===== src/rtl/rw_request_scheduler_pkg.sv =====
// rw_sched_pkg: shared widths, scheduler state enum and latched request struct
package rw_sched_pkg;
  localparam int PAGE_W = 16;
  localparam int DATA_W = 64;
  typedef enum logic [1:0] {IDLE, ISSUE, GAP, RESP} sched_state_t;
  typedef struct packed {
    logic              write;
    logic [PAGE_W-1:0] page;
    logic [DATA_W-1:0] wdata;
  } rw_req_t;
endpackage


===== src/rtl/rw_request_scheduler_if.sv =====
// rw_request_scheduler_if: requester bus (req_*/resp_*) and read/write FSM bus (rw_*) plus busy; slave = scheduler, master = environment
interface rw_request_scheduler_if import rw_sched_pkg::*; #(parameter int NUM_REQ = 2);
  logic [NUM_REQ-1:0]             req_valid;
  logic [NUM_REQ-1:0]             req_write;
  logic [NUM_REQ-1:0][PAGE_W-1:0] req_page;
  logic [NUM_REQ-1:0][DATA_W-1:0] req_wdata;
  logic [NUM_REQ-1:0]             req_ack;
  logic                           resp_ok;
  logic [DATA_W-1:0]              resp_rdata;
  logic                           rw_read;
  logic                           rw_write;
  logic [PAGE_W-1:0]              rw_mempage;
  logic [DATA_W-1:0]              rw_wdata;
  logic                           rw_done;
  logic                           rw_ok;
  logic [DATA_W-1:0]              rw_rdata;
  logic                           busy;
  modport slave (
    input  req_valid, req_write, req_page, req_wdata, rw_done, rw_ok, rw_rdata,
    output req_ack, resp_ok, resp_rdata, rw_read, rw_write, rw_mempage, rw_wdata, busy
  );
  modport master (
    output req_valid, req_write, req_page, req_wdata, rw_done, rw_ok, rw_rdata,
    input  req_ack, resp_ok, resp_rdata, rw_read, rw_write, rw_mempage, rw_wdata, busy
  );
endinterface


===== src/rtl/rw_request_scheduler_rr_arbiter.sv =====
// rr_arbiter: combinational round-robin pick of the first set req_i bit at or above rr_ptr_i, wrapping; ports req_i, rr_ptr_i -> grant_valid_o, grant_idx_o
module rr_arbiter #(
  parameter int NUM_REQ = 2,
  localparam int IW = $clog2(NUM_REQ)
) (
  input  logic [NUM_REQ-1:0] req_i,
  input  logic [IW-1:0]      rr_ptr_i,
  output logic               grant_valid_o,
  output logic [IW-1:0]      grant_idx_o
);
  always_comb begin
    grant_valid_o = 1'b0;
    grant_idx_o   = '0;
    for (int k = NUM_REQ - 1; k >= 0; k--)
      if (req_i[(int'(rr_ptr_i) + k) % NUM_REQ]) begin
        grant_valid_o = 1'b1;
        grant_idx_o   = IW'((int'(rr_ptr_i) + k) % NUM_REQ);
      end
  end
endmodule


===== src/rtl/rw_request_scheduler.sv =====
// rw_request_scheduler: round-robin sequencer sharing one read/write FSM among NUM_REQ requesters with retry; ports clk, rst, bus (slave modport), stat_ok/stat_fail/stat_retry when RW_SCHED_STATS_EN is defined
module rw_request_scheduler import rw_sched_pkg::*; #(
  parameter int NUM_REQ   = 2,
  parameter int MAX_RETRY = 3
) (
  input logic clk,
  input logic rst,
  rw_request_scheduler_if.slave bus
`ifdef RW_SCHED_STATS_EN
  ,
  output logic [31:0] stat_ok,
  output logic [31:0] stat_fail,
  output logic [31:0] stat_retry
`endif
);
  localparam int IW = $clog2(NUM_REQ);
  localparam int RW = (MAX_RETRY > 0) ? $clog2(MAX_RETRY + 1) : 1;
  sched_state_t      state_q, state_d;
  logic [IW-1:0]     ptr_q, ptr_d, idx_q, idx_d, gnt_idx;
  logic [RW-1:0]     retry_q, retry_d;
  rw_req_t           req_q, req_d;
  logic              ok_q, ok_d, gnt_valid;
  logic [DATA_W-1:0] rdata_q, rdata_d;
  rr_arbiter #(.NUM_REQ(NUM_REQ)) u_arb (
    .req_i(bus.req_valid),
    .rr_ptr_i(ptr_q),
    .grant_valid_o(gnt_valid),
    .grant_idx_o(gnt_idx)
  );
  always_comb begin
    state_d = state_q;
    ptr_d   = ptr_q;
    idx_d   = idx_q;
    retry_d = retry_q;
    req_d   = req_q;
    ok_d    = ok_q;
    rdata_d = rdata_q;
    case (state_q)
      IDLE: if (gnt_valid) begin
        idx_d   = gnt_idx;
        req_d   = '{write: bus.req_write[gnt_idx], page: bus.req_page[gnt_idx], wdata: bus.req_wdata[gnt_idx]};
        retry_d = '0;
        state_d = ISSUE;
      end
      ISSUE: if (bus.rw_done) begin
        if (bus.rw_ok) begin
          ok_d    = 1'b1;
          rdata_d = req_q.write ? '0 : bus.rw_rdata;
          state_d = RESP;
        end else if (int'(retry_q) < MAX_RETRY) begin
          retry_d = retry_q + RW'(1);
          state_d = GAP;
        end else begin
          ok_d    = 1'b0;
          rdata_d = '0;
          state_d = RESP;
        end
      end
      GAP: state_d = ISSUE;
      default: begin
        ptr_d   = (idx_q == IW'(NUM_REQ - 1)) ? '0 : idx_q + IW'(1);
        state_d = IDLE;
      end
    endcase
  end
  always_ff @(posedge clk) begin
    if (rst) begin
      state_q <= IDLE;
      ptr_q   <= '0;
      idx_q   <= '0;
      retry_q <= '0;
      req_q   <= '0;
      ok_q    <= 1'b0;
      rdata_q <= '0;
    end else begin
      state_q <= state_d;
      ptr_q   <= ptr_d;
      idx_q   <= idx_d;
      retry_q <= retry_d;
      req_q   <= req_d;
      ok_q    <= ok_d;
      rdata_q <= rdata_d;
    end
  end
  // Levels gated by rw_done so the FSM sees them fall in its done cycle and cannot relaunch
  assign bus.rw_read    = (state_q == ISSUE) & ~req_q.write & ~bus.rw_done;
  assign bus.rw_write   = (state_q == ISSUE) & req_q.write & ~bus.rw_done;
  assign bus.rw_mempage = req_q.page;
  assign bus.rw_wdata   = req_q.wdata;
  assign bus.req_ack    = (state_q == RESP) ? NUM_REQ'(1) << idx_q : '0;
  assign bus.resp_ok    = ok_q;
  assign bus.resp_rdata = rdata_q;
  assign bus.busy       = state_q != IDLE;
`ifdef RW_SCHED_STATS_EN
  always_ff @(posedge clk) begin
    if (rst) begin
      stat_ok    <= '0;
      stat_fail  <= '0;
      stat_retry <= '0;
    end else begin
      if (state_q == RESP && ok_q && ~&stat_ok) stat_ok <= stat_ok + 32'd1;
      if (state_q == RESP && !ok_q && ~&stat_fail) stat_fail <= stat_fail + 32'd1;
      if (state_q == ISSUE && state_d == GAP && ~&stat_retry) stat_retry <= stat_retry + 32'd1;
    end
  end
`endif
endmodule


===== src/flat_wrapper.sv =====
// flat-port wrapper written by rule: the top's interface ports become plain ports
module rw_request_scheduler_flat import rw_sched_pkg::*;
#(
  parameter int NUM_REQ   = 2,
  parameter int MAX_RETRY = 3
)
  (clk, rst, bus_req_valid, bus_req_write, bus_req_page, bus_req_wdata, bus_rw_done, bus_rw_ok, bus_rw_rdata, bus_req_ack, bus_resp_ok, bus_resp_rdata, bus_rw_read, bus_rw_write, bus_rw_mempage, bus_rw_wdata, bus_busy);
  rw_request_scheduler_if #(.NUM_REQ(NUM_REQ)) bus_i ();
  input logic clk;
  input logic rst;
  input wire logic [$bits(bus_i.req_valid)-1:0] bus_req_valid;
  input wire logic [$bits(bus_i.req_write)-1:0] bus_req_write;
  input wire logic [$bits(bus_i.req_page)-1:0] bus_req_page;
  input wire logic [$bits(bus_i.req_wdata)-1:0] bus_req_wdata;
  input wire logic [$bits(bus_i.rw_done)-1:0] bus_rw_done;
  input wire logic [$bits(bus_i.rw_ok)-1:0] bus_rw_ok;
  input wire logic [$bits(bus_i.rw_rdata)-1:0] bus_rw_rdata;
  output wire logic [$bits(bus_i.req_ack)-1:0] bus_req_ack;
  output wire logic [$bits(bus_i.resp_ok)-1:0] bus_resp_ok;
  output wire logic [$bits(bus_i.resp_rdata)-1:0] bus_resp_rdata;
  output wire logic [$bits(bus_i.rw_read)-1:0] bus_rw_read;
  output wire logic [$bits(bus_i.rw_write)-1:0] bus_rw_write;
  output wire logic [$bits(bus_i.rw_mempage)-1:0] bus_rw_mempage;
  output wire logic [$bits(bus_i.rw_wdata)-1:0] bus_rw_wdata;
  output wire logic [$bits(bus_i.busy)-1:0] bus_busy;
  assign bus_i.req_valid = bus_req_valid;
  assign bus_i.req_write = bus_req_write;
  assign bus_i.req_page = bus_req_page;
  assign bus_i.req_wdata = bus_req_wdata;
  assign bus_i.rw_done = bus_rw_done;
  assign bus_i.rw_ok = bus_rw_ok;
  assign bus_i.rw_rdata = bus_rw_rdata;
  assign bus_req_ack = bus_i.req_ack;
  assign bus_resp_ok = bus_i.resp_ok;
  assign bus_resp_rdata = bus_i.resp_rdata;
  assign bus_rw_read = bus_i.rw_read;
  assign bus_rw_write = bus_i.rw_write;
  assign bus_rw_mempage = bus_i.rw_mempage;
  assign bus_rw_wdata = bus_i.rw_wdata;
  assign bus_busy = bus_i.busy;
  rw_request_scheduler #(.NUM_REQ(NUM_REQ), .MAX_RETRY(MAX_RETRY)) u_core (.clk(clk), .rst(rst), .bus(bus_i));
endmodule

===== config.mk =====
export PLATFORM = asap7
export DESIGN_NAME = rw_request_scheduler_flat
export DESIGN_NICKNAME = d
export VERILOG_FILES = /design/src/rtl/rw_request_scheduler_pkg.sv /design/src/rtl/rw_request_scheduler_if.sv /design/src/rtl/rw_request_scheduler_rr_arbiter.sv /design/src/rtl/rw_request_scheduler.sv /design/src/flat_wrapper.sv
export SDC_FILE = /design/constraint.sdc
export NUM_CORES = 1
export LEC_CHECK = 0
export BUFFER_PORTS_ARGS = -buffer_cell BUFx4_ASAP7_75t_R
export CORE_ASPECT_RATIO = 2
export CORE_UTILIZATION = 25
export CORNER = TC
export CTS_CLUSTER_DIAMETER = 20
export DETAILED_ROUTE_END_ITERATION = 7
export HOLD_SLACK_MARGIN = 10.0
export PLACE_DENSITY = 0.45
export SKIP_LAST_GASP = 1
export SLEW_MARGIN = 40
export SYNTH_ARGS = -nofsm -noshare
export SYNTH_HDL_FRONTEND = slang
export SYNTH_SLANG_ARGS = --single-unit

===== constraint.sdc =====
# times in ps, capacitances in fF
create_clock -name clk -period 717 [get_ports clk]
set_clock_uncertainty 20 [all_clocks]
set_input_delay 35.85 -clock clk [delete_from_list [all_inputs] [get_ports clk]]
set_output_delay 35.85 -clock clk [all_outputs]
set_load 1 [all_outputs]

# After elaboration in Yosys (flattened, before gate mapping)
# Cells that the tools add are included.
[totals] elab_cells=72 latch_bits=0 regBits=152 ramBits=0 memories=0 input_bits=232 mem_bits_ro=0
[op_classes] shift=1 addsub=3 n_eq_ne=8 bitwise_logic=7 n_lt_le_gt_ge=4 muxes=32 reduce_logical=8 div=0 multipliers=0
[ops] op="64-bit two-way mux" count=5
[ops] op="16-bit two-way mux" count=2
[ops] op="2-bit two-way mux" count=8
[ops] op="1-bit two-way mux" count=15
[ops] op="2-bit inequality test, second input constant" count=3
[ops] op="2-bit case mux with 3 select lines" count=1
[ops] op="5-bit AND reduction" count=1
[ops] op="1-bit bitwise AND" count=4
[ops] op="2-bit equality test, second input constant" count=2
[ops] op="1-bit by 2-bit < comparator with 1-bit output, second input constant" count=2
[ops] op="2-bit by 1-bit inequality test with 1-bit output, second input constant" count=2
[ops] op="2-bit case mux with 2 select lines" count=1
[ops] op="2-bit AND reduction" count=2
[ops] op="2-bit nonzero test" count=2
[ops] op="2-bit by 3-bit < comparator with 1-bit output, second input constant" count=1
[ops] op="3-bit AND reduction" count=1
[ops] op="3-bit OR reduction" count=1
[ops] op="1-bit adder, second input constant" count=2
[ops] op="2-bit by 1-bit adder with 2-bit output, second input constant" count=1
[ops] op="2-bit by 1-bit equality test with 1-bit output, second input constant" count=1
[ops] op="2-bit logical NOT" count=1
[ops] op="2-bit < comparator, second input constant" count=1
[ops] op="1-bit NOT" count=2
[ops] op="1-bit by 1-bit left shift with 2-bit output, first input constant" count=1
[ops] op="1-bit bitwise AND, first input constant" count=1

# Logic depth before layout (Yosys ltp)
# Gate-level depths: netlist (run 1).
[logic_depth] ltp_word=9 mapped_depth=7

# By module
# From an unflattened synthesis (run 1), not the netlist that was laid out.
[unflattened] hier_cells=1024 area_unflattened_um2=122.282
[modules_own_cells] module="rw_request_scheduler" instances=1 area_each_um2=122.020 cells_each=1021
[modules_own_cells] module="rr_arbiter" instances=1 area_each_um2=0.262 cells_each=3

# Worst setup path after synthesis (run 1)
# No wires, ideal clock.
[synth_timing] path_kind="register to register" from="register u_core.state_q[1]" to="register u_core.retry_q[1]" slack_ps=469.9 t_required_ps=676.1 stages_incl_launch_ff=8 arrival_ps=206.2 setup_time_ps=20.9 synth_period_minus_slack_ps=247.1 path_cell_list="DFFHQNx1 BUFx6f INVx3 OR3x2 BUFx12f BUFx12f OR3x1 AOI21x1"
[synth_between] elab_chain_len=3 word_cells_on_any_way=9
[synth_lines] item="start, declared" line_no="rw_request_scheduler.sv:18" text="sched_state_t state_q, state_d;"
[synth_lines] item="start signal, assigned" line_no="rw_request_scheduler.sv:76" text="state_q <= state_d;"
[synth_lines] item="2-bit by 1-bit equality test with 1-bit output / 2-bit logical NOT (equally long branches)" line_no="rw_request_scheduler.sv:38" text="case (state_q)"
[synth_lines] item="2-bit by 1-bit inequality test with 1-bit output (no source line), or another cell as far along"
[synth_lines] item="5-bit AND reduction (no source line)"
[synth_lines] item="end signal, assigned" line_no="rw_request_scheduler.sv:79" text="retry_q <= retry_d;"
[synth_lines] item="end, declared" line_no="rw_request_scheduler.sv:20" text="logic [RW-1:0] retry_q, retry_d;"
# Several ways; a longest one is shown, not always the timed one.
# A chain may end at the register's enable or synchronous reset.

# Worst setup path in the final report (run 1)
[layout_timing] from="register u_core.state_q[0]" to="register u_core.req_q (netlist bit u_core.bus.rw_wdata[31])"
[layout_between] elab_chain_len=2
[layout_lines] item="2-bit logical NOT" line_no="rw_request_scheduler.sv:38"
[layout_lines] item="2-bit AND reduction (no source line)"
[layout_lines] item="end signal, assigned" line_no="rw_request_scheduler.sv:80" text="req_q <= req_d;"
[layout_lines] item="end, declared" line_no="rw_request_scheduler.sv:21" text="rw_req_t req_q, req_d;"
# Every way passes these cells.

==> key figures, run 1 <==
Outcome
  • Outcome: finished clean

Setup path
  • Crit-path slowest cell: DFFHQNx1
  • Crit path DAT: ~440 ps
  • Crit. End Element: flip-flop
  • Critical path fanouts, max: 55
  • Startpoint Class: flip-flop
  • Crit path largest cell delay: between 80 and 90 ps
  • Worst EP required: ~760 ps
  • Critical path, cell by cell: OA211x2, NOR2x2, BUFx3, AO22x1, BUFx2
  • WS Path Type: flip-flop to flip-flop

Floorplan
  • Total Die Area: 548.8 um^2
  • Starting Density: between 20% and 30%
  • Std cell rows: approximately 110
  • Die Width: between 15 and 20 um
  • Die height: 32.14 um
  • Core footprint: 449.9 um^2
  • I/O pins: 382

Route
  • Detailed Routing Iterations Pass 1: 4
  • WL M3: 1.895 mm
  • DR WL M4: a little under 500 um
  • Routed len/inst: ~2.1 um
  • DR iter-0 viols: between 150 and 200
  • Via density: 5.892
  • ANT nets after route: 0
  • DRT M2 WL: around 1.4 mm
  • # DRC: 0
  • Post-Route WL: 3.979 mm
  • DR vias: around 11000

STA
  • Fin. Hold Viols: 0
  • Hold Slack: ~13 ps
  • Worst setup margin: 324.8 ps
  • Setup TNS: 0 ps
  • Period utilization: between 50% and 60%
  • Tmin final: between 300 and 400 ps
  • Worst slew pin tran: between 150 and 200 ps
  • Maximum clock rate: ~2500 MHz
  • Max-slew violations: 0
  • Max-slew headroom: about half
  • RSZ-0062 raised after global routing: false
  • # setup viols final: 0

Power and ir drop
  • Sw frac: around a quarter
  • Total power: 0.8496 mW
  • NetSw: between 0.2 and 0.25 mW
  • Clock power frac: between 40% and 50%
  • Reg power frac: around a third
  • Worst VDD drop: 0.001986 V
  • Power per cell area: 4440 nW/um^2
  • Internal: around 0.65 mW
  • Leakage: between 150 and 200 nW
  • Comb pwr share: between 20% and 30%

Finish
  • Layout Nets: between 1500 and 2000
  • Finished Layout Cells: between 1500 and 2000
  • Share of cells above drive strength 1: between 60 and 70%
  • # diodes: 0
  • Layout area overhead: 68.48%
  • Layout fillers: 2336

Job
  • Max cap viols: 0

Worst hold path
  • Hold Crit Class: input port to flip-flop

Logic synthesis
  • Register area share after synthesis: 39.02%
  • Yosys cell types: 26
  • Syn nets: approximately 1200
  • Mapped Cells: between 900 and 1000
  • Mapped Avg Cell Area: between 0.1 and 0.15 um^2
  • Post-Synthesis Cell Area: approximately 110 um^2
  • Synth warnings: 1
  • Synthesis-stage register bit count: about 150

Clock network
  • Max Root-Sink Buffers: 2
  • Post-cts sizing count: 0
  • Clk slew on worst S/H paths: 14 ps
  • Clock Sinks: around 150
  • TritonCTS clock tree: built
  • Hold buffers post-CTS: ~290
  • CTS buffer count: 17
  • CTS HTree Levels: 4
  • Setup repair bufs after CTS: 0
  • Worst-skew pair later-pin latency: 80 ps
  • Root buf cell: BUFx8

Place
  • Port Buffer Count: 381
  • Placer Congestion: approximately 0.55
  • Dpl cells: between 1000 and 1500
  • Dpl hpwl: 2.722 mm
  • Dpl ws: between 300 and 400 ps

Global route
  • First-pass GRT wire length: about 5.8 mm
  • GRT overflow: 0
  • Largest net degree at the start of global routing: 82
  • Tot GR Track Use: about 8.5%
  • Vias in the first global route: approximately 10000
==> registers in the layout, indices dropped and copies added (netlist names) <==
name                   flops
u_core.bus.rw_wdata       64
u_core.ptr_q               1
u_core.retry_q             2
u_core.idx_q               1
u_core.state_q             2
u_core.bus.resp_rdata     64
u_core.bus.resp_ok         1
u_core.req_q               1
u_core.bus.rw_mempage     16
==> cell families after synthesis <==
kind of cell / Yosys count / synth area share (%)
compound gates: 383 / 35.63
flops: 152 / 39.02
simple gates: 82 / 7.367
buf+inv: 323 / 17.98
==> placed cells by master (no fill, tap or decap), types with 2 or more instances in the layout <==
master    instances
BUFx16f          22
BUFx4f            2
DFFHQNx1        151
AND4x1           67
BUFx10            3
AND2x2            4
BUFx12f           2
AO22x1           81
OA21x2          215
BUFx2           455
OR3x1             2
INVx6             2
AOI211x1          2
OA211x2           2
AO21x1           81
OR4x1             2
BUFx4           381
BUFx24            5
INVx3             4
NOR2x1            2
INVx2             3
BUFx3            10
INVx1           152
==> synth_stat cells <==
library cell / number / share of area (%)
OAI21x1: 1 / 0.10
AND4x1: 67 / 6.0
BUFx4f: 2 / 0.21
INVx3: 1 / 0.064
OR3x1: 2 / 0.15
NOR2x2: 1 / 0.13
AO21x1: 81 / 6.2
BUFx12f: 5 / 1.2
AOI211x1: 2 / 0.31
DFFHQNx1: 152 / 39
BUFx6f: 3 / 0.39
AO22x1: 81 / 9.4
BUFx3: 9 / 0.69
AND2x2: 4 / 0.31
OA21x2: 215 / 19
NAND2x1: 1 / 0.077
INVx2: 1 / 0.051
NOR2x1: 2 / 0.15
OR4x1: 2 / 0.18
AND3x4: 1 / 0.18
AOI21x1: 1 / 0.10
OA211x2: 2 / 0.21
OR3x2: 1 / 0.090
BUFx2: 148 / 9.5
OR2x2: 1 / 0.077
INVx1: 154 / 5.9
==> critical path, delay by kind of cell (launching register included) <==
kind	cells	cell delay (ps)
buffers and inverters	2	91
AOI/OAI and AO/OA	2	112
and+or+nand+nor	1	42
DFF	1	83
==> power by group through the flow <==
stage                     Clock [mW]  Sequential (mW)  Combinational [mW]
after global routing           0.380            0.281               0.212
after floorplan                    0            0.287              0.0963
final                          0.366            0.281               0.202
after global placement             0            0.288               0.150
after CTS                      0.372            0.281               0.180
after detailed placement           0            0.288               0.151
==> per-layer routing <==
layer / track usage (%) / vias to the layer above / share of wire (%)
M7: 0 / - / 0
M2: 16.68 / 5761 / 35
M3: 17.23 / 649 / 48
M5: 3.255 / 0 / 5.0
M6: 0 / 0 / 0
M1: - / 4536 / -
M4: 4.461 / 154 / 12
==> area by class of cell <==
class | count | area [um^2] | share of cell area (%)
tap | 222 | 6.474 | 3.383
inverter | 156 | 6.896 | 3.604
sequential | 152 | 44.34 | 23.17
timing repair buffer | 857 | 76.02 | 39.72
multi-input combinational | 465 | 48.84 | 25.52
clock buffer | 25 | 7.932 | 4.144
clock inverter | 7 | 0.8748 | 0.4571
==> metrics by stage <==
stage,util (%),cell area (um^2)
2_1_floorplan,-,113.6
4_1_cts,39.27,176.7
3_5_place_dp,32.66,147.0
3_3_place_gp,32.52,146.3
6_report,42.54,191.4
5_1_grt,42.54,191.4
==> worst paths after layout <==
path,start,endpoint,slack (ps),depth (start not counted)
hold reg to reg,u_core.idx_q,u_core.idx_q,34,1
hold / removal,bus_req_page[13],u_core.bus.rw_mempage[13],13,5
setup reg to reg,u_core.state_q[0],u_core.bus.rw_wdata[31],325,5
setup / recovery,u_core.state_q[0],u_core.bus.rw_wdata[31],325,5
No activity file was read; power rests on OpenSTA's default activity.
==> run 2: changes to the inputs <==
Settings changed: ABC_AREA set to 1, PLACE_DENSITY 0.45 to 0.46.
Clock period 717 ps to 340 ps, I/O delays scaled along.
==> run 2 against run 1 <==
Against the previous run: the run now ends with hold timing unresolved; global-route usage is 0.88 points lower; sequential share of layout area is 4.2 points lower; die area is 17% higher; worst hold slack worse by 47 ps; register-to-register slack worse by 310 ps; critical path type is now flip-flop to output pin; largest power group unchanged; critical endpoint is now bus_rw_write; combinational power grew to 3.0 times the previous value; synthesized area is 19% higher; clock power is 110% higher; wire length is 8.3% higher; via count is 17% higher; power is 130% higher; synthesized cell count is 17% higher; highest routed layer unchanged.
==> key figures, run 2 <==
Outcome
  • Outcome: finished, violations left (was finished clean)
  • Violated checks: hold timing

Global route
  • Tot GR Track Use: 7.626% (was 8.505%)
  • Vias in the first global route: 10940 (was 10270)
  • GRT overflow: 0 (unchanged)
  • First-pass GRT wire length: 6.201 mm (was 5.765 mm)
  • Largest net degree at the start of global routing: 82 (unchanged)

Route
  • DR WL M4: 477 um (was 484 um)
  • WL M3: 2.035 mm (was 1.895 mm)
  • DRT M2 WL: 1.660 mm (was 1.401 mm)
  • Post-Route WL: 4.308 mm (was 3.979 mm)
  • DR vias: 12990 (was 11100)
  • Routed len/inst: 1.843 um (was 2.112 um)
  • Detailed Routing Iterations Pass 1: 4 (unchanged)
  • ANT nets after route: 0 (unchanged)
  • DR iter-0 viols: 97 (was 157)
  • # DRC: 0 (unchanged)
  • Via density: 5.556 (was 5.892)

Clock network
  • Worst-skew pair later-pin latency: 82 ps (was 80 ps)
  • TritonCTS clock tree: built (unchanged)
  • CTS HTree Levels: 4 (unchanged)
  • Clk slew on worst S/H paths: 16 ps (was 14 ps)
  • Max Root-Sink Buffers: 2 (unchanged)
  • CTS buffer count: 17 (unchanged)
  • Root buf cell: BUFx8 (unchanged)
  • Clock Sinks: 152 (unchanged)

Finish
  • Commonest non-fill, non-tap cell in the layout: BUFx2 (unchanged)
  • Layout area overhead: 72.61% (was 68.48%)
  • Share of cells above drive strength 1: 56.30% (was 67.33%)
  • Layout Nets: 2315 (was 1881)
  • Commonest cells after routing, fill and taps aside: BUFx2, BUFx4, OAI21x1 (was BUFx2, BUFx4, OA21x2)
  • # diodes: 0 (unchanged)
  • Finished Layout Cells: 2338 (was 1884)
  • Post-route cell area: 233.2 um^2 (was 191.4 um^2)

Floorplan
  • Die height: 34.88 um (was 32.14 um)
  • Total Die Area: 643.0 um^2 (was 548.8 um^2)
  • I/O pins: 382 (unchanged)
  • Starting Density: 25.28% (was 25.25%)
  • Std cell rows: 121 (was 111)
  • Core footprint: 534.5 um^2 (was 449.9 um^2)
  • Die Width: 18.44 um (was 17.07 um)

Job
  • Max cap viols: 0 (unchanged)

STA
  • RSZ-0062 raised after global routing: false (unchanged)
  • Maximum clock rate: roughly 3000 MHz
  • Hold Slack: -33.32 ps (was 13.43 ps)
  • Tmin final: roughly 330 ps
  • Fin. Hold Viols: 33 (was 0)
  • Period utilization: between 90% and 100%
  • Setup TNS: 0 ps (unchanged)
  • Worst slew pin tran: 188.3 ps (was 163.3 ps)
  • # setup viols final: 0 (unchanged)
  • Max-slew headroom: 41.16% (was 48.98%)
  • Max-slew violations: 0 (unchanged)

Setup path
  • Startpoint Class: flip-flop (unchanged)
  • Worst EP required: 303 ps (was 762 ps)
  • Critical path fanouts, max: 4 (was 55)
  • WS Path Type: flip-flop to output pin (was flip-flop to flip-flop)
  • Crit. End Element: output pin (was flip-flop)
  • Crit path DAT: 289 ps (was 437 ps)

Logic synthesis
  • Register area share after synthesis: 32.80% (was 39.02%)
  • Largest area contributor in the synthesized netlist: DFFHQNx1 (unchanged)
  • Mapped Avg Cell Area: 0.1232 um^2 (was 0.1208 um^2)
  • Mapped Cells: 1097 (was 940)
  • Ranking of synthesized cells by area: DFFHQNx1, OAI21x1, NAND3x1 (was DFFHQNx1, OA21x2, BUFx2)
  • Asr flop ratio synth: 0% (unchanged)
  • Count leader, synth: OAI21x1 (was OA21x2)
  • Syn nets: 1329 (was 1172)
  • Main synth FF type: DFFHQNx1 (unchanged)
  • Synthesis-stage register bit count: 152 (unchanged)
  • Synth top cells by count: OAI21x1, INVx1, DFFHQNx1 (was OA21x2, INVx1, DFFHQNx1)
  • Synth warnings: 1 (unchanged)
  • Top cell type's share of synthesized area: 32.80% (was 39.02%)
  • Yosys cell types: 22 (was 26)
  • Post-Synthesis Cell Area: 135.1 um^2 (was 113.6 um^2)

Worst hold path
  • Hold Crit Class: input port to flip-flop (unchanged)

Place
  • Dpl cells: 1584 (was 1388)
  • Dpl hpwl: 2.884 mm (was 2.722 mm)
  • DP Area: 169.8 um^2 (was 147.0 um^2)
  • Placer Congestion: 0.5239 (was 0.5482)
  • Port Buffer Count: 381 (unchanged)

Power and ir drop
  • Internal: 1.397 mW (was 0.6468 mW)
  • Worst VDD drop: 0.004309 V (was 0.001986 V)
  • Clock power frac: 38.6% (was 43.1%)
  • NetSw: 0.5636 mW (was 0.2026 mW)
  • Leakage: 230.7 nW (was 199.3 nW)
  • Power per cell area: 8408 nW/um^2 (was 4440 nW/um^2)
  • Total power: 1.961 mW (was 0.8496 mW)
  • Reg power frac: 30.7% (was 33.1%)
  • Comb pwr share: 30.7% (was 23.8%)
  • Sw frac: 28.74% (was 23.84%)
## run 2: changes by cell type after synthesis, sizes merged, moves of 3 or more
cell   previous run  this run
AO22             81         1
AND3              1        66
AOI21             1        69
AND4             67         0
NAND2             1        90
NOR2              3        89
OA21            215         1
NAND3             0        67
INV             156       162
AO21             81         2
OAI21             1       228
OR3               3         0
## run 2: final cells by class
class                      instances  area, um^2
fill                            2750       301.3
timing repair buffer            1133       97.67
multi-input combinational        617       68.04
sequential                       152       44.34
clock buffer                      23       7.246
inverter                         162       7.203
tap                              242       7.057
clock inverter                     9       1.662
## run 2: critical path, stage by stage, from the launching register on
cell      delay, ps
DFFHQNx1         71
INVx2            27
NOR2x2           20
NAND2x1          35
NOR2x1           20
BUFx4            33
## run 2: final timing paths
path                                                  end  depth (start not counted)  slack, ps               from
worst max-delay path                         bus_rw_write                          5         14  u_core.state_q[1]
worst min-delay path            u_core.bus.resp_rdata[16]                          4        -33   bus_rw_rdata[16]
worst max register to register    u_core.bus.rw_wdata[32]                          8         17  u_core.state_q[1]
worst min register to register          u_core.retry_q[1]                          1         37  u_core.retry_q[1]
## run 2: kinds of logic after synthesis
| kind of cell | Yosys count | synth area share (%) |
|---|---|---|
| AND/OR/NAND/NOR | 315 | 24.32 |
| AO/OA/AOI/OAI | 302 | 26.04 |
| flip-flops | 152 | 32.80 |
| buffers and inverters | 328 | 16.83 |
## run 2: timing repair
| action | CTS | global route |
|---|---|---|
| hold buffers | 324 | 392 |
| endpoints found under the hold margin | 152 | 145 |
| resized for setup | 0 | 0 |
| setup buffers | 0 | 0 |
## run 2: power by group through the flow
stage / clock [mW] / combinational, mW / sequential, mW
after CTS: 0.774 / 0.494 / 0.601
final: 0.757 / 0.602 / 0.601
after global placement: 0 / 0.424 / 0.617
after floorplan: 0 / 0.304 / 0.616
after detailed placement: 0 / 0.425 / 0.617
after global routing: 0.788 / 0.632 / 0.602
## run 2: through the flow
step                util, %  worst slack [ps]
floorplan                 -             90.21
global placement      31.76             52.34
detailed placement    31.76             49.64
CTS                   37.85             7.867
global route          43.63            0.4775
finish                43.63             14.19
## run 2: routing by layer
metal | track usage, % | part of all wire, % | vias up
M1 | - | - | 5384
M2 | 16.97 | 39 | 6797
M3 | 14.13 | 47 | 685
M4 | 4.024 | 11 | 123
M5 | 2.499 | 3.1 | 0
M6 | 0 | 0 | 0
M7 | 0 | 0 | -
==> run 3: changes to the inputs <==
Settings changed: CTS_BUF_LIST set to BUFx4_ASAP7_75t_R BUFx8_ASAP7_75t_R.
==> run 3 against run 2 <==
Against the previous run: the flow still finishes with violations (hold timing); critical path type is now flip-flop to flip-flop; largest cell class unchanged; die area stayed put; critical path depth is 3 higher; via count is 0.19% higher; clock power is 40% lower; wire length is 0.60% lower; fmax is 1.9% higher; final cell count stayed put; design area is 1.6% lower; sequential cell count stayed put; register-to-register slack better by 3 ps.
==> key figures, run 3 (synthesis gave the netlist of run 2 again) <==
Global route
  • First-pass GRT wire length: 6.232 mm (was 6.201 mm)
  • Largest net degree at the start of global routing: 82 (unchanged)
  • Vias in the first global route: 10980 (was 10940)
  • GRT overflow: 0 (unchanged)
  • Tot GR Track Use: 7.661% (was 7.626%)

Place
  • DP Area: 169.8 um^2 (unchanged)
  • Dpl hpwl: 2.884 mm (unchanged)
  • Dpl ws: 49.64 ps (unchanged)
  • Port Buffer Count: 381 (unchanged)
  • Dpl cells: 1584 (unchanged)
  • Placer Congestion: 0.5239 (unchanged)

Clock network
  • Worst-skew pair later-pin latency: 68 ps (was 82 ps)
  • Clk slew on worst S/H paths: 20 ps (was 16 ps)
  • Max Root-Sink Buffers: 2 (unchanged)
  • CTS HTree Levels: 4 (unchanged)
  • Root buf cell: BUFx8 (unchanged)
  • CTS buffer count: 17 (unchanged)
  • Clock Sinks: 152 (unchanged)
  • TritonCTS clock tree: built (unchanged)

STA
  • Fin. Hold Viols: 8 (was 33)
  • Maximum clock rate: 3127 MHz (was 3069 MHz)
  • Worst slew pin tran: 166.2 ps (was 188.3 ps)
  • Max-slew violations: 0 (unchanged)
  • Hold Slack: -16.90 ps (was -33.32 ps)
  • Setup TNS: 0 ps (unchanged)
  • # setup viols final: 0 (unchanged)
  • Period utilization: 94.07% (was 95.83%)
  • Tmin final: 319.8 ps (was 325.8 ps)
  • RSZ-0062 raised after global routing: false (unchanged)
  • Worst setup margin: 20.16 ps (was 14.19 ps)
  • Max-slew headroom: 48.06% (was 41.16%)

Job
  • Max cap viols: 0 (unchanged)

Floorplan
  • Die Width: 18.44 um (unchanged)
  • Starting Density: 25.28% (unchanged)
  • Die height: 34.88 um (unchanged)
  • I/O pins: 382 (unchanged)
  • Total Die Area: 643.0 um^2 (unchanged)
  • Std cell rows: 121 (unchanged)
  • Core footprint: 534.5 um^2 (unchanged)

Setup path
  • Crit path to: u_core.bus.rw_wdata[31] (was bus_rw_write)
  • Reg2Reg Depth: 8 (unchanged)
  • Reg-to-Reg End: u_core.bus.rw_wdata[31] (was u_core.bus.rw_wdata[32])
  • Critical R2R Launch: u_core.state_q[1] (unchanged)
  • Startpoint Class: flip-flop (unchanged)
  • Critical path fanouts, max: 23 (was 4)
  • WS Path Type: flip-flop to flip-flop (was flip-flop to output pin)
  • Crit path DAT: 354 ps (was 289 ps)
  • Worst EP required: 374 ps (was 303 ps)
  • R2r setup slk: 20 ps (was 17 ps)
  • Critical path origin: u_core.state_q[1] (unchanged)
  • Crit. End Element: flip-flop (was output pin)

Finish
  • Layout Nets: 2315 (unchanged)
  • Finished Core Util: 42.95% (was 43.63%)
  • Finished Layout Cells: 2338 (unchanged)
  • Layout area overhead: 69.91% (was 72.61%)
  • Commonest cells after routing, fill and taps aside: BUFx2, BUFx4, OAI21x1 (unchanged)
  • # diodes: 0 (unchanged)
  • Commonest non-fill, non-tap cell in the layout: BUFx2 (unchanged)
  • Share of cells above drive strength 1: 56.30% (unchanged)
  • Post-route cell area: 229.6 um^2 (was 233.2 um^2)
  • Layout fillers: 2761 (was 2750)

Route
  • Detailed Routing Iterations Pass 1: 4 (unchanged)
  • ANT nets after route: 0 (unchanged)
  • Via density: 5.566 (was 5.556)
  • Post-Route WL: 4.282 mm (was 4.308 mm)
  • # DRC: 0 (unchanged)
  • DR vias: 13010 (was 12990)
  • DR iter-0 viols: 74 (was 97)
  • Routed len/inst: 1.831 um (was 1.843 um)

Power and ir drop
  • Power per cell area: 7188 nW/um^2 (was 8408 nW/um^2)
  • Total power: 1.650 mW (was 1.961 mW)
  • Worst VDD drop: 0.002968 V (was 0.004309 V)
  • Leakage: 222.7 nW (was 230.7 nW)

Outcome
  • Outcome: finished, violations left (unchanged)
  • Violated checks: hold timing (unchanged)

Worst hold path
  • Hold Crit Class: input port to flip-flop (unchanged)
## run 3: cell count changes in the layout (fill, tap and decap cells not counted), sizes merged
cell,delta
INV,+4
BUF,-4
## run 3: worst min-delay path by stage
stage / start / endpoint / cells past startpoint
2_1_floorplan: bus_req_wdata[38] / u_core.bus.rw_wdata[38] / 2
3_3_place_gp: bus_req_write[0] / u_core.req_q[80] / 3
3_5_place_dp: bus_req_write[0] / u_core.req_q[80] / 3
4_1_cts: bus_req_page[11] / u_core.bus.rw_mempage[11] / 3
5_1_grt: bus_rw_rdata[51] / u_core.bus.resp_rdata[51] / 4
6_report: bus_rw_rdata[16] / u_core.bus.resp_rdata[16] / 4
## run 3: power by group
group / total (mW) / switching [mW] / internal, mW
Clock: 0.454 / 0.246 / 0.209
Combinational: 0.599 / 0.271 / 0.328
Sequential: 0.597 / 0.0112 / 0.586
Total: 1.65 / 0.528 / 1.12
## run 3: final cells by class
class,instances,area [um^2],share of cell area [%]
Sequential cell,152,44.34,19.31
Clock inverter,13,2.012,0.8764
Inverter,162,7.203,3.137
Timing Repair Buffer,1133,97.67,42.54
Tap cell,242,7.057,3.074
Clock buffer,19,3.251,1.416
Multi-Input combinational cell,617,68.04,29.64
## run 3: layer usage
metal	global-route usage (%)	wire length [um]
M4	4.139	460
M2	16.97	1669
M3	14.26	2018
M7	0	0
M5	2.414	133
M6	0	0
## run 3: repair_timing
action,in CTS,in global routing
setup buffers,0,0
hold buffers,325,391
setup endpoints to repair,0,0
hold endpoints to repair,151,150
gates resized for setup,0,0
## run 3: worst max-delay path: stages (launching register included)
cell	delay [ps]
DFFHQNx1	74
NAND2x2	23
NOR2x2	14
AND2x4	45
BUFx24	43
OAI21x1	17
BUFx2	25
OAI21x1	11
BUFx2	18
